--- config.mk ---
export PLATFORM = ihp-sg13g2
export DESIGN_NAME = mdio_peripheral_flat
export DESIGN_NICKNAME = d
export VERILOG_FILES = /design/src/rtl/mdio_pkg.sv /design/src/rtl/mdio_peripheral_if.sv /design/src/rtl/mdc_edge_detect.sv /design/src/rtl/mdio_peripheral.sv /design/src/flat_wrapper.sv
export SDC_FILE = /design/constraint.sdc
export NUM_CORES = 1
export LEC_CHECK = 0
export BUFFER_PORTS_ARGS = -buffer_cell sg13g2_buf_2
export CELL_PAD_IN_SITES_DETAIL_PLACEMENT = 1
export CELL_PAD_IN_SITES_GLOBAL_PLACEMENT = 1
export CORE_ASPECT_RATIO = 1.1
export CORE_MARGIN = 17
export CORE_UTILIZATION = 45
export DETAILED_ROUTE_END_ITERATION = 12
export PLACE_DENSITY = 0.88
export SLEW_MARGIN = 0
export SYNTH_ARGS = -nofsm -noshare
export SYNTH_HDL_FRONTEND = slang
export SYNTH_HIERARCHICAL = 1
export SYNTH_SLANG_ARGS = --single-unit
--- constraint.sdc ---
create_clock -name CLK -period 1.8 [get_ports CLK]
set_input_delay 0.09 -clock CLK [delete_from_list [all_inputs] [get_ports CLK]]
set_output_delay 0.09 -clock CLK [all_outputs]
set_load 0.01 [all_outputs]
--- src/rtl/mdio_pkg.sv ---
// mdio_pkg: frame layout, opcodes and FSM encoding shared by the MDIO peripheral and controller
package mdio_pkg;
  localparam int OP_W   = 2;
  localparam int PHY_W  = 5;
  localparam int REG_W  = 5;
  localparam int DATA_W = 16;
  localparam int HDR_W  = OP_W + PHY_W + REG_W;
  localparam logic [1:0] ST_PATTERN = 2'b01;
  localparam logic [1:0] OP_WRITE   = 2'b01;
  localparam logic [1:0] OP_READ    = 2'b10;
  localparam logic [4:0] BIT_OP       = 5'd2;
  localparam logic [4:0] BIT_REG_LAST = 5'd13;
  localparam logic [4:0] BIT_TA_LAST  = 5'd15;
  localparam logic [4:0] CNT_RD_TA    = 5'd15;
  localparam logic [4:0] BIT_LAST     = 5'd31;
  localparam logic [2:0] S_IDLE  = 3'd0;
  localparam logic [2:0] S_HDR   = 3'd1;
  localparam logic [2:0] S_TA    = 3'd2;
  localparam logic [2:0] S_WDATA = 3'd3;
  localparam logic [2:0] S_RDATA = 3'd4;
  localparam logic [2:0] S_SKIP  = 3'd5;
endpackage

--- src/rtl/mdio_peripheral_if.sv ---
// mdio_peripheral_if: MDIO serial lines plus the register-side strobe/data bus
interface mdio_peripheral_if;
  logic        MDC;
  logic        MDIO_OE;
  logic        MDIO_OUT;
  logic        MDIO_IN;
  logic        MDIO_DRV;
  logic [4:0]  ADDR;
  logic [15:0] WR_DATA;
  logic        WR_STB;
  logic        RD_STB;
  logic [15:0] RD_DATA;
  modport slave (
    input  MDC, MDIO_OE, MDIO_OUT, RD_DATA,
    output MDIO_IN, MDIO_DRV, ADDR, WR_DATA, WR_STB, RD_STB
  );
  modport master (
    output MDC, MDIO_OE, MDIO_OUT, RD_DATA,
    input  MDIO_IN, MDIO_DRV, ADDR, WR_DATA, WR_STB, RD_STB
  );
endinterface

--- src/rtl/mdc_edge_detect.sv ---
// mdc_edge_detect: single-cycle rise/fall pulses of MDC in the CLK domain
module mdc_edge_detect (
  input  logic clk,
  input  logic rst,
  input  logic mdc,
  output logic rise,
  output logic fall
);
  logic mdc_q;
  // previous MDC sample, compared against the live level
  always_ff @(posedge clk)
    if (rst) mdc_q <= 1'b0;
    else mdc_q <= mdc;
  assign rise = mdc & ~mdc_q;
  assign fall = ~mdc & mdc_q;
endmodule

--- src/rtl/mdio_peripheral.sv ---
// mdio_peripheral: preamble-less clause-22 MDIO station exposing a register strobe interface
module mdio_peripheral
  import mdio_pkg::*;
#(
  parameter logic [4:0] PHY_ADDR = 5'b00001
) (
  input logic CLK,
  input logic RESET,
  mdio_peripheral_if.slave bus
);
  logic              rise, fall;
  logic [2:0]        state;
  logic [4:0]        cnt;
  logic              st_seen;
  logic              is_rd;
  logic              rd_pend;
  logic [HDR_W-1:0]  hdr, hdr_n;
  logic [DATA_W-1:0] wsr, wsr_n, tx;
  logic              hdr_ok;
  mdc_edge_detect u_edge (.clk(CLK), .rst(RESET), .mdc(bus.MDC), .rise(rise), .fall(fall));
  assign hdr_n  = {hdr[HDR_W-2:0], bus.MDIO_OUT};
  assign wsr_n  = {wsr[DATA_W-2:0], bus.MDIO_OUT};
  assign hdr_ok = (hdr_n[HDR_W-1 -: OP_W] == OP_WRITE || hdr_n[HDR_W-1 -: OP_W] == OP_READ)
                  && hdr_n[REG_W +: PHY_W] == PHY_ADDR;
  // frame FSM: sample controller bits on MDC rise, drive read data on MDC fall
  always_ff @(posedge CLK)
    if (RESET) begin
      state        <= S_IDLE;
      cnt          <= '0;
      st_seen      <= 1'b0;
      is_rd        <= 1'b0;
      rd_pend      <= 1'b0;
      hdr          <= '0;
      wsr          <= '0;
      tx           <= '0;
      bus.MDIO_IN  <= 1'b0;
      bus.MDIO_DRV <= 1'b0;
      bus.ADDR     <= '0;
      bus.WR_DATA  <= '0;
      bus.WR_STB   <= 1'b0;
      bus.RD_STB   <= 1'b0;
    end else begin
      bus.WR_STB <= 1'b0;
      bus.RD_STB <= 1'b0;
      rd_pend    <= bus.RD_STB;
      if (rd_pend) tx <= bus.RD_DATA;
      if (rise)
        case (state)
          S_IDLE:
            if (bus.MDIO_OE) begin
              if (st_seen && bus.MDIO_OUT == ST_PATTERN[0]) begin
                state   <= S_HDR;
                cnt     <= BIT_OP;
                st_seen <= 1'b0;
              end else st_seen <= bus.MDIO_OUT == ST_PATTERN[1];
            end
          S_HDR:
            if (!bus.MDIO_OE) state <= S_IDLE;
            else begin
              hdr <= hdr_n;
              cnt <= cnt + 5'd1;
              if (cnt == BIT_REG_LAST) begin
                state      <= hdr_ok ? S_TA : S_SKIP;
                is_rd      <= hdr_n[HDR_W-1 -: OP_W] == OP_READ;
                bus.RD_STB <= hdr_ok && hdr_n[HDR_W-1 -: OP_W] == OP_READ;
                if (hdr_ok) bus.ADDR <= hdr_n[REG_W-1:0];
              end
            end
          S_TA: begin
            cnt <= cnt + 5'd1;
            if (is_rd) state <= S_RDATA;
            else if (cnt == BIT_TA_LAST) state <= S_WDATA;
          end
          S_WDATA:
            if (!bus.MDIO_OE) state <= S_IDLE;
            else begin
              wsr <= wsr_n;
              cnt <= cnt + 5'd1;
              if (cnt == BIT_LAST) begin
                bus.WR_DATA <= wsr_n;
                bus.WR_STB  <= 1'b1;
                state       <= S_IDLE;
              end
            end
          S_RDATA: cnt <= cnt + 5'd1;
          S_SKIP: begin
            cnt <= cnt + 5'd1;
            if (cnt == BIT_LAST) state <= S_IDLE;
          end
          default: state <= S_IDLE;
        endcase
      if (fall && state == S_RDATA) begin
        if (cnt == CNT_RD_TA) begin
          bus.MDIO_DRV <= 1'b1;
          bus.MDIO_IN  <= 1'b0;
        end else if (cnt == 5'd0) begin
          bus.MDIO_DRV <= 1'b0;
          bus.MDIO_IN  <= 1'b0;
          state        <= S_IDLE;
        end else begin
          bus.MDIO_IN <= tx[DATA_W-1];
          tx          <= {tx[DATA_W-2:0], 1'b0};
        end
      end
    end
endmodule
--- src/flat_wrapper.sv ---
// flat-port wrapper written by rule: the top's interface ports become plain ports
module mdio_peripheral_flat import mdio_pkg::*;
#(
  parameter logic [4:0] PHY_ADDR = 5'b00001
)
  (CLK, RESET, bus_MDC, bus_MDIO_OE, bus_MDIO_OUT, bus_RD_DATA, bus_MDIO_IN, bus_MDIO_DRV, bus_ADDR, bus_WR_DATA, bus_WR_STB, bus_RD_STB);
  mdio_peripheral_if bus_i ();
  input logic CLK;
  input logic RESET;
  input wire logic [$bits(bus_i.MDC)-1:0] bus_MDC;
  input wire logic [$bits(bus_i.MDIO_OE)-1:0] bus_MDIO_OE;
  input wire logic [$bits(bus_i.MDIO_OUT)-1:0] bus_MDIO_OUT;
  input wire logic [$bits(bus_i.RD_DATA)-1:0] bus_RD_DATA;
  output wire logic [$bits(bus_i.MDIO_IN)-1:0] bus_MDIO_IN;
  output wire logic [$bits(bus_i.MDIO_DRV)-1:0] bus_MDIO_DRV;
  output wire logic [$bits(bus_i.ADDR)-1:0] bus_ADDR;
  output wire logic [$bits(bus_i.WR_DATA)-1:0] bus_WR_DATA;
  output wire logic [$bits(bus_i.WR_STB)-1:0] bus_WR_STB;
  output wire logic [$bits(bus_i.RD_STB)-1:0] bus_RD_STB;
  assign bus_i.MDC = bus_MDC;
  assign bus_i.MDIO_OE = bus_MDIO_OE;
  assign bus_i.MDIO_OUT = bus_MDIO_OUT;
  assign bus_i.RD_DATA = bus_RD_DATA;
  assign bus_MDIO_IN = bus_i.MDIO_IN;
  assign bus_MDIO_DRV = bus_i.MDIO_DRV;
  assign bus_ADDR = bus_i.ADDR;
  assign bus_WR_DATA = bus_i.WR_DATA;
  assign bus_WR_STB = bus_i.WR_STB;
  assign bus_RD_STB = bus_i.RD_STB;
  mdio_peripheral #(.PHY_ADDR(PHY_ADDR)) u_core (.CLK(CLK), .RESET(RESET), .bus(bus_i));
endmodule
* Word-level counts from Yosys, hierarchy flattened
Index checks and enable logic that the tools add are counted.
Word-level totals: bits in registers 79, input port bits 21, output and inout bits 25, word-level logic and storage cells 89
Cells by class: $add $sub $neg 1, equal/unequal tests 14, muxes and demuxes 28, bitwise operators 10, reductions and logical operators 21
Operator list (number):
- 16-bit two-way mux | 4
- 3-bit two-way mux | 13
- 3-bit one-hot mux with 6 select lines | 1
- 5-bit two-way mux | 3
- 5-bit one-hot mux with 3 select lines | 1
- 5-bit by 4-bit == test with 1-bit output (second input constant) | 2
- 5-bit AND reduction | 2
- 3-bit AND reduction | 3
- 1-bit NOT | 8
- 4-bit AND reduction | 2
- 3-bit by 2-bit == test with 1-bit output (second input constant) | 2
- 3-bit == test (second input constant) | 2
- 1-bit two-way mux | 6
- 5-bit by 1-bit adder with 5-bit output (second input constant) | 1
- 5-bit by 1-bit == test with 1-bit output (second input constant) | 1
- 5-bit == test (second input constant) | 1
- 5-bit zero test | 1
- 5-bit OR reduction | 1
- 1-bit logical AND | 4
- 2-bit by 1-bit inequality test with 1-bit output (second input constant) | 2
- 4-bit OR reduction | 1
- 3-bit by 1-bit == test with 1-bit output (second input constant) | 1
- 3-bit zero test | 1
- 3-bit nonzero test | 1
- other kinds (9) | 10

* Longest topological paths before layout
Gate-level depths: netlist of run 1.
word-level depth 11, mapped depth 8, depth with buffers taken out 6

* Cells and area by module
Netlist of run 1, hierarchy kept.
Modules (own cells, without submodules):
- mdio_peripheral | times used 1, cells each 404, area an instance 6836.5 sq um, seq. area each 3821.1 sq um
- mdc_edge_detect | times used 1, cells each 5, area an instance 94.3 sq um, seq. area each 49.0 sq um

* Worst setup path after synthesis of run 1
No wires, ideal clock.
path type register to register, from register u_core.u_edge.mdc_q, to register, netlist name u_core/bus.WR_DATA[10], setup time 0.126 ns, arrival 1.067 ns, data required time 1.674 ns, path slack 0.607 ns, cell stages (with the launch flop) 9, path buffers 2, period minus slack after synthesis 1.193 ns, cell sequence dfrbpq_1 nor2b_2 inv_1 nor4_2 and2_1 buf_8 buf_8 nand2_1 a21oi_1
On the way: cells in the longest elaborated chain, start to end 3
Ends and longest elaborated chain:
- start, declared | RTL line mdc_edge_detect.sv:9 | logic mdc_q;
- start signal, assigned | RTL line mdc_edge_detect.sv:13 | else mdc_q <= mdc;
- 1-bit NOT | RTL line mdc_edge_detect.sv:14 | assign rise = mdc & ~mdc_q;
- 1-bit bitwise AND | RTL line mdc_edge_detect.sv:14
- via u_core.rise | RTL line mdio_peripheral.sv:11 | logic rise, fall;
- 4-bit AND reduction (no source line)
The timed path passes the listed nets, and every way through them passes these cells. A chain may end at the register's enable or synchronous reset.

* Final worst setup path of run 1
from input bus_MDC, to register, netlist name u_core/bus.WR_DATA[10]
On the way: cells in the longest elaborated chain, start to end 2
Ends and longest elaborated chain:
- start, declared | RTL line flat_wrapper.sv:10 | input wire logic [$bits(bus_i.MDC)-1:0] bus_MDC;
- 1-bit bitwise AND | RTL line mdc_edge_detect.sv:14
- via u_core.rise | RTL line mdio_peripheral.sv:11
- 4-bit AND reduction (no source line)
The timed path passes the listed nets, and every way through them passes these cells.

==> results of run 1 <==
==> worst max path at each step <==
stage | slack [ns] | endpoint | from
6_report | 0.25 | u_core/bus.WR_DATA[10]$_SDFFE_PP0P_ | bus_MDC
3_5_place_dp | 0.37 | u_core/bus.WR_DATA[9]$_SDFFE_PP0P_ | bus_MDC
3_3_place_gp | 0.44 | u_core/bus.WR_DATA[7]$_SDFFE_PP0P_ | bus_MDC
2_1_floorplan | 0.61 | u_core/bus.WR_DATA[10]$_SDFFE_PP0P_ | u_core/u_edge/mdc_q$_SDFF_PP0_
5_1_grt | 0.15 | u_core/bus.WR_DATA[10]$_SDFFE_PP0P_ | bus_MDC
4_1_cts | 0.29 | u_core/bus.WR_DATA[13]$_SDFFE_PP0P_ | bus_MDC
==> state kept, by name, summed over array words and instances, names as in the netlist <==
name / cells
u_core/bus.ADDR: 5
u_core/bus.MDIO_DRV: 1
u_core/bus.MDIO_IN: 1
u_core/bus.RD_STB: 1
u_core/bus.WR_DATA: 16
u_core/bus.WR_STB: 1
u_core/cnt: 5
u_core/hdr: 11
u_core/is_rd: 1
u_core/rd_pend: 1
u_core/st_seen: 1
u_core/state: 3
u_core/tx: 16
u_core/u_edge/mdc_q: 1
u_core/wsr: 15
==> layer usage <==
| metal | vias to the layer above | GRT usage (%) |
|---|---|---|
| Metal5 | - | 0 |
| Metal4 | 0 | 0.226 |
| Metal3 | 64 | 9.81 |
| Metal2 | 1393 | 21.5 |
| Metal1 | 1676 | - |
==> through the flow <==
step	instances	hold slack [ns]	setup WS [ns]	power [uW]
4_1_cts	561	0.0344	0.295	3620
3_3_place_gp	539	0.268	0.439	2490
5_1_grt	561	0.0347	0.150	3700
2_1_floorplan	486	0.140	0.607	2460
6_report	561	0.0482	0.251	3600
3_5_place_dp	539	0.274	0.367	2490
==> what timing repair did <==
item / 4_1_cts / 5_1_grt
hold endpoints to repair: 8 / 0
hold buffers: 4 / 0
resized for setup: 0 / 0
==> layout by cell type, fill, tap and decap left out, types with 5 or more instances in the layout <==
cell and count:
a21oi_1 55, a221oi_1 5, buf_1 34, buf_2 45
buf_8 16, dfrbpq_1 79, inv_1 9, mux2_1 18
nand2_1 96, nand2b_1 6, nand4_1 7, nor2_1 42
nor2b_1 5, nor3_1 20, nor4_1 5, o21ai_1 6
tiehi 79
==> area by class of cell <==
class | count | area (sq um) | share of cell area, %
Sequential cell | 79 | 3870 | 46.5
Multi-Input combinational cell | 293 | 2710 | 32.6
Inverter | 9 | 50.8 | 0.611
Clock inverter | 1 | 5.44 | 0.0654
Tie cell | 79 | 573 | 6.89
Clock buffer | 17 | 392 | 4.71
Timing Repair Buffer | 83 | 720 | 8.66
==> worst min-delay path, cell delays in order <==
cell	delay (ns)
buf_2	0.06
mux2_1	0.11
nor2_1	0.06
nor3_1	0.04
==> where the power goes <==
| part | internal [uW] | switching (uW) | total, uW |
|---|---|---|---|
| clock | 671 | 452 | 1120 |
| combinational | 31.2 | 63.2 | 94.5 |
| sequential | 2380 | 3.66 | 2380 |
| total | 3080 | 519 | 3600 |
==> cells by family after synthesis <==
logic type / share of synthesized area, %
buffers and inverters: 4.87
and+or+nand+nor: 24.1
DFF: 55.8
xor gates and xnor gates: 0.209
muxes: 4.71
other: 0.209
AOI/OAI and AO/OA: 10.0
==> run metrics, run 1 <==
CP Buf/Inv Count=4; CP required=2.01 ns; average vias per placed instance=5.58; reg2reg start=u_core/cnt[0]$_SDFFE_PP0P_; Sink Count=79; hold path endpoint=u_core/tx[11]$_SDFF_PP0_; I/O pins=46; die footprint=25,000 sq um; Peak VDD IR=0.00497 V; Util after Layout=56.7%; Final Critical Period=1.55 ns; HP Class=in2reg; Post-Synthesis Cells=409; routed len/inst=23.4 um; CTS clk-pin slew, worst paths=0.03 ns; Fillers=1,020; final instance area=8320 sq um; sequential fraction of the synthesis area=55.8%; Max FO, Critical Path=8; RSZ-0062 raised after global routing=false; H-tree levels=4; Setup crit end kind=flip-flop; commonest cells in the netlist=96 x nand2_1, 79 x dfrbpq_1, 55 x a21oi_1; Starting Density=47.2%; # DRC=0; crit share post-route=86.1%; R2R cell count=6; initial antenna violation count=0; CTS Buf Count=17; initial DRC count=126; GRT Total Usage=7.45%; Pwr per Cell Area=433 nW/um^2; Worst-Margin Slew=0.290 ns; Syn. warnings=5; final wirelength=13.1 mm; Synth cell types=33; area leader, netlist=dfrbpq_1; DRT antenna net count=0; Well Taps=0; largest cells by area after synthesis=dfrbpq_1 56%, nand2_1 10%, a21oi_1 7.2%; vias in the first global route=3,346; Rel. slew slack=88.4%; Post-DP Area=7860 sq um; static leakage=0.370 uW; Max Cap Violations=0; Mapped Area=6930 sq um; max-fanout violation count=1; Detail Placement HPWL=10.1 mm; Primary FF master, synth=dfrbpq_1; status=finished, violations left; Bufs on Longest Clock Path=2; ant diodes=0; Post-CTS Setup Inserts=0; CP top delay family=buffers and inverters; largest net degree at the start of global routing=17; Setup TNS=0 ns; Max Slew Vio Count=0; CTS tree=done; first-pass GRT wire length=21.3 mm; area share of the largest cell type after synthesis=55.8%; Avg Cell Area, Syn=16.9 sq um; clock skew=0.00473 ns; HP Start=bus_RD_DATA[11]; worst reg2reg endpoint=u_core/bus.WR_DATA[10]$_SDFFE_PP0P_; CP max-delay cell=dlygate4sd3_1; P&R area growth vs syn=20.1%; DRT Pass-1 Iters=4; R2R Setup Slk=0.31 ns; Die Ht=164 um; Root Buffer=buf_4; Clk Latency, worst-skew pair=0.33 ns; CORE AREA=14,700 sq um; nets=583; Final Hold Vio Count=0; chip width=152 um; fmax=645 MHz; layout cell share with drive strength beyond 1=12.7%; I/O Buffers=45; count of final setup violators=0; Synth Register Bits=79; Setup CP Type=in2reg; worst path cell trace=dlygate4sd3_1, buf_2, nor2b_2, inv_1, nor4_2, and2_1, buf_1, nand2_1, a21oi_1; critical path's largest stage delay=0.36 ns; routed wl Metal4=304 um; gr ovfl total=0; violated checks=max-fanout violations; Metal2 WL=7.94 mm; Vias=3,133; Hold Crit Depth=4; row count=33; Worst Setup Start Kind=input pin; highest metal used=Metal4; most common cell in the netlist=nand2_1; gpl congestion=0.485; CP Data Arrival Time=1.76 ns; routed wl Metal3=4.89 mm; Levels on crit path=9
Power figures use the tool's default switching activity.
==> run 2, diff against run 1 <==
ABC_AREA = 0   (was not set)
HOLD_SLACK_MARGIN = 0.1   (was not set)
==> run 2 against run 1 <==
The flow still finishes with violations (max-fanout violations). Clock skew hardly changed. Wire length is 4.5% higher. Total power is 0.56% higher. Via count is 3.1% higher. Design area is 3.0% higher. Worst setup slack worse by 0.078 ns. First-iteration DRC count is 18% higher. Combinational power is 22% higher. Clock power hardly changed. Hold slack better by 0.082 ns. Clock-buffer cell count stayed put. Register-to-register slack worse by 0.14 ns. Critical path type is now reg2reg.
==> run metrics, run 2 (synthesized netlist as in run 1, its figures left out) <==
status=finished, violations left; violated checks=max-fanout violations; Largest regs=u_core/bus.WR_DATA x16, u_core/tx x16, u_core/wsr x15; P&R area growth vs syn=23.6%; crit share post-route=90.4%; CTS tree=done; Setup crit end kind=flip-flop; CP max-delay cell=dlygate4sd3_1; I/O pins=46; Setup CP Type=reg2reg; CORE AREA=14,700 sq um; routed wl Metal4=453 um; critical path's largest stage delay=0.38 ns; nets=598; # DRC=0; H-tree levels=4; Detail Placement HPWL=10.1 mm; I/O Buffers=45; most common cell after layout, fill and taps aside=nand2_1; chip width=152 um; Bufs on Longest Clock Path=2; initial antenna violation count=0; Well Taps=0; Vias=3,231; Root Buffer=buf_4; max-fanout violation count=1; first-pass GRT wire length=22.2 mm; Sink Count=79; Die Ht=164 um; CP top delay family=buffers and inverters; largest net degree at the start of global routing=17; gr ovfl total=0; CP required=2.02 ns; count of final setup violators=0; DRT antenna net count=0; average vias per placed instance=5.61; commonest cells after routing, fill and taps aside=96 x nand2_1, 79 x dfrbpq_1, 79 x tiehi, 55 x a21oi_1, 46 x buf_2; Setup TNS=0 ns; Metal2 WL=8.28 mm; final wirelength=13.7 mm; layout cell share with drive strength beyond 1=12.5%; vias in the first global route=3,408; CP Buf/Inv Count=4; Max FO, Critical Path=8; Final Hold Vio Count=0; Peak VDD IR=0.00497 V; CP Data Arrival Time=1.84 ns; Final Critical Period=1.63 ns; static leakage=0.358 uW; highest metal used=Metal4; RSZ-0062 raised after global routing=false; worst path cell trace=buf_1, inv_1, nand3_1, nor3_2, buf_2, nor2_1, nor3_1, dlygate4sd3_1; ant diodes=0; clock skew=0.00514 ns; Max Slew Vio Count=0; final std cells w/o fill=576; row count=33; DRT Pass-1 Iters=4; Fillers=1,011; fmax=615 MHz; initial DRC count=149; Clk Latency, worst-skew pair=0.33 ns; CTS clk-pin slew, worst paths=0.03 ns; placed insts=539; Max Cap Violations=0; HP Class=in2reg; Worst-Margin Slew=0.289 ns; Rel. slew slack=88.5%; GRT Total Usage=7.80%; Pwr per Cell Area=423 nW/um^2; CTS Buf Count=17; routed len/inst=23.8 um; Starting Density=47.2%; routed wl Metal3=4.98 mm; die footprint=25,000 sq um; Worst Setup Start Kind=flip-flop; gpl congestion=0.485
==> run 2: worst paths after layout <==
| kind | startpoint | endpoint | slack [ns] | cells past startpoint |
|---|---|---|---|---|
| max | u_core/state[0]$_SDFF_PP0_ | u_core/tx[15]$_SDFF_PP0_ | 0.17 | 8 |
| min | bus_MDIO_OE | u_core/st_seen$_SDFFE_PP0P_ | 0.13 | 4 |
| max reg2reg | u_core/state[0]$_SDFF_PP0_ | u_core/tx[15]$_SDFF_PP0_ | 0.17 | 8 |
| min reg2reg | u_core/bus.RD_STB$_SDFF_PP0_ | u_core/rd_pend$_SDFF_PP0_ | 0.28 | 1 |
==> run 2: metrics by stage <==
step / utilization [%] / hold WS [ns] / area [sq um] / setup slack [ns] / power [uW]
final: 58.4 / 0.130 / 8570 / 0.173 / 3620
after global routing: 58.4 / 0.135 / 8570 / 0.0137 / 3720
after global placement: 53.6 / 0.268 / 7860 / 0.439 / 2490
after floorplan: - / 0.140 / 7490 / 0.607 / 2460
after detailed placement: 53.6 / 0.274 / 7860 / 0.367 / 2490
after CTS: 58.4 / 0.130 / 8570 / 0.129 / 3640
==> run 2: area by class of cell <==
class | count | area [sq um] | area share [%]
Tie cell | 79 | 573 | 6.69
Timing Repair Buffer | 98 | 967 | 11.3
Clock buffer | 17 | 392 | 4.57
Inverter | 9 | 50.8 | 0.593
Multi-Input combinational cell | 293 | 2710 | 31.6
Sequential cell | 79 | 3870 | 45.2
Clock inverter | 1 | 5.44 | 0.0635
==> run 2: power by group <==
part	internal [uW]	total [uW]	switching [uW]
Combinational	47.5	115	67.1
Clock	671	1120	452
Sequential	2380	2380	3.63
Total	3100	3620	523
==> run 2: tightest hold or removal path, cell delays in order <==
cell and delay [ns]:
buf_2 0.10, nand4_1 0.08, mux2_1 0.12, nor2_1 0.04
==> run 2: what timing repair did <==
item / 4_1_cts / 5_1_grt
resized for setup: 0 / 1
setup buffers: 0 / 0
hold buffers: 19 / 0
endpoints found under the hold margin: 29 / 0
setup endpoints to repair: 0 / 1
==> run 2: routing by layer <==
layer / GRT usage, % / up-vias
Metal1: - / 1701
Metal5: 0 / -
Metal3: 9.95 / 79
Metal4: 0.0564 / 0
Metal2: 23.1 / 1451
==> run 3, diff against run 2 <==
ABC_AREA = 1   (was 0)
==> run 3 against run 2 <==
The run still ends with max-fanout violations unresolved. Register-to-register slack improved by 0.11 ns. Sequential power about the same. Die area is 3.4% higher. Clock-buffer cell count stayed put. Via count is 5.6% higher. Wire length rose by 3.6%.
==> run metrics, run 3 <==
status=finished, violations left; violated checks=max-fanout violations; mux cell area share after synthesis=0%; first-pass GRT wire length=23.7 mm; routed len/inst=22.4 um; largest net degree at the start of global routing=17; Max FO, Critical Path=8; Pwr per Cell Area=411 nW/um^2; crit path from=bus_MDC; count of final setup violators=0; layout cell share with drive strength beyond 1=18.3%; Mapped Area=7240 sq um; initial antenna violation count=0; most common cell in the netlist=dfrbpq_1; row count=34; Final Critical Period=1.55 ns; average vias per placed instance=5.39; Max Slew Vio Count=0; largest cells by area after synthesis=dfrbpq_1 53%, nand3_1 6.5%, o21ai_1 6.4%; clock skew=0.00588 ns; reg2reg start=u_core/u_edge/mdc_q$_SDFF_PP0_; CP required=1.99 ns; GRT Total Usage=7.90%; area share of the largest cell type after synthesis=53.5%; Worst Setup Start Kind=input pin; Peak VDD IR=0.00497 V; Vias=3,411; CP Data Arrival Time=1.75 ns; I/O pins=46; commonest cells in the netlist=79 x dfrbpq_1, 57 x inv_1, 52 x nand3_1; I/O Buffers=45; Simple-Gate Fraction of Synth Area=22.1%; Primary FF master, synth=dfrbpq_1; final wirelength=14.2 mm; R2R cell count=8; Synth Register Bits=79; H-tree levels=4; nets=655; chip width=155 um; xor and xnor area share after synthesis=0.401%; worst path cell trace=dlygate4sd3_1, buf_2, inv_4, nor2_2, nand2_1, inv_1, nand2_1, nor2_2, nand2_2, buf_1, o21ai_1; Largest regs=u_core/bus.WR_DATA x16, u_core/tx x16, u_core/wsr x15; CTS Buf Count=17; Detail Placement HPWL=10.6 mm; Setup crit end kind=flip-flop; max-fanout violation count=1; Max Cap Violations=0; Bufs on Longest Clock Path=2; Hold Crit Depth=1; P&R area growth vs syn=22.9%; CTS resizes=0; HP Start=u_core/bus.RD_STB$_SDFF_PP0_; Rel. slew slack=86.6%; Fillers=1,078; DRT Pass-1 Iters=4; die footprint=25,900 sq um; DRT antenna net count=0; initial DRC count=173; fmax=644 MHz; Final Hold Vio Count=0; Post-Synthesis Cells=465; Well Taps=0; gpl congestion=0.482; HP Class=reg2reg; area leader, netlist=dfrbpq_1; Setup CP Type=in2reg; Syn. warnings=5; area occupied by multi-input gates=2710 sq um; Avg Cell Area, Syn=15.6 sq um; Clk Latency, worst-skew pair=0.33 ns; gr ovfl total=0; critical path's largest stage delay=0.35 ns; static leakage=0.389 uW; hold path endpoint=u_core/rd_pend$_SDFF_PP0_; complex-gate fraction of the synthesized area=15.0%; sequential fraction of the synthesis area=53.5%; Post-CTS Setup Inserts=0; Power Total=3650 uW; Register Area=3870 sq um; main combinational cell family by area after synthesis=simple AND/OR/NAND/NOR gates; Sink Count=79; cts hold-fix bufs=21; Synth cell types=27; vias in the first global route=3,687; CORE AREA=15,500 sq um; Starting Density=46.7%; crit share post-route=86.3%; CTS clk-pin slew, worst paths=0.03 ns; commonest cells after routing, fill and taps aside=79 x dfrbpq_1, 79 x tiehi, 58 x inv_1, 52 x nand3_1, 51 x o21ai_1; CP max-delay cell=dlygate4sd3_1; ant diodes=0; Worst-Margin Slew=0.336 ns; CTS tree=done; # DRC=0; Setup TNS=0 ns; R2R Setup Slk=0.28 ns; worst reg2reg endpoint=u_core/bus.WR_DATA[10]$_SDFFE_PP0P_; Die Ht=167 um; RSZ-0062 raised after global routing=false; Root Buffer=buf_4
## run 3: changes by cell type after synthesis, moves of 5 or more
cell,previous run,this run
inv_1,8,57
nand3_1,3,52
nand2_2,1,29
mux2_1,18,0
nor4_1,5,0
a21oi_2,0,12
a221oi_1,5,0
nor2_1,42,25
o21ai_1,6,51
nor3_1,20,15
nand2_1,96,47
nor2_2,1,7
nand4_1,7,0
a21oi_1,55,48
## run 3: per-stage QoR
step,hold WS (ns),cell area [sq um],util [%],std cells,setup WS [ns]
2_1_floorplan,0.143,7790,-,542,0.741
3_3_place_gp,0.266,8150,52.6,594,0.371
3_5_place_dp,0.269,8150,52.6,594,0.278
4_1_cts,0.294,8890,57.4,633,0.264
5_1_grt,0.292,8890,57.4,633,0.0840
6_report,0.288,8890,57.4,633,0.247
## run 3: layer usage
metal	part of all wire [%]	wire length, um	vias up	GRT usage (%)
Metal1	-	-	1838	-
Metal2	59	8370	1524	21.5
Metal3	39	5590	49	11.1
Metal4	1.8	250	0	0.0345
Metal5	0	0	-	0
## run 3: how the worst max path moves through the flow
stage	slack, ns	end
after floorplan	0.74	u_core/tx[7]$_SDFF_PP0_
after global placement	0.37	u_core/tx[10]$_SDFF_PP0_
after detailed placement	0.28	u_core/bus.WR_DATA[10]$_SDFFE_PP0P_
after CTS	0.26	u_core/tx[10]$_SDFF_PP0_
after global routing	0.08	u_core/tx[10]$_SDFF_PP0_
final	0.25	u_core/bus.WR_DATA[10]$_SDFFE_PP0P_
## run 3: logic make-up (layout without fill, tap and decap cells)
group | after synthesis | in the layout
flip-flops | 79 | 79
other | 2 | 79
AO/OA/AOI/OAI | 112 | 112
XOR/XNOR | 2 | 2
AND/OR/NAND/NOR | 183 | 183
buffers and inverters | 87 | 178
## run 3: critical path: cells and delay by family
| kind | cells | cell delay, ns |
|---|---|---|
| and+or+nand+nor | 5 | 0.81 |
| buffers and inverters | 5 | 0.72 |
| AOI/OAI and AO/OA | 1 | 0.13 |
## run 3: area by class of cell
type / count / share of cell area, %
clock inverters: 1 / 0.0612
inverters: 63 / 4.06
clock buffers: 17 / 4.41
tie cells: 79 / 6.45
multi-input cells: 297 / 30.5
flip-flops and latches: 79 / 43.5
repair buffers: 97 / 11.0
## run 3: power breakdown
part | switching, uW | internal (uW)
sequential | 6.47 | 2390
clock | 451 | 671
combinational | 81.2 | 53.8
total | 539 | 3110
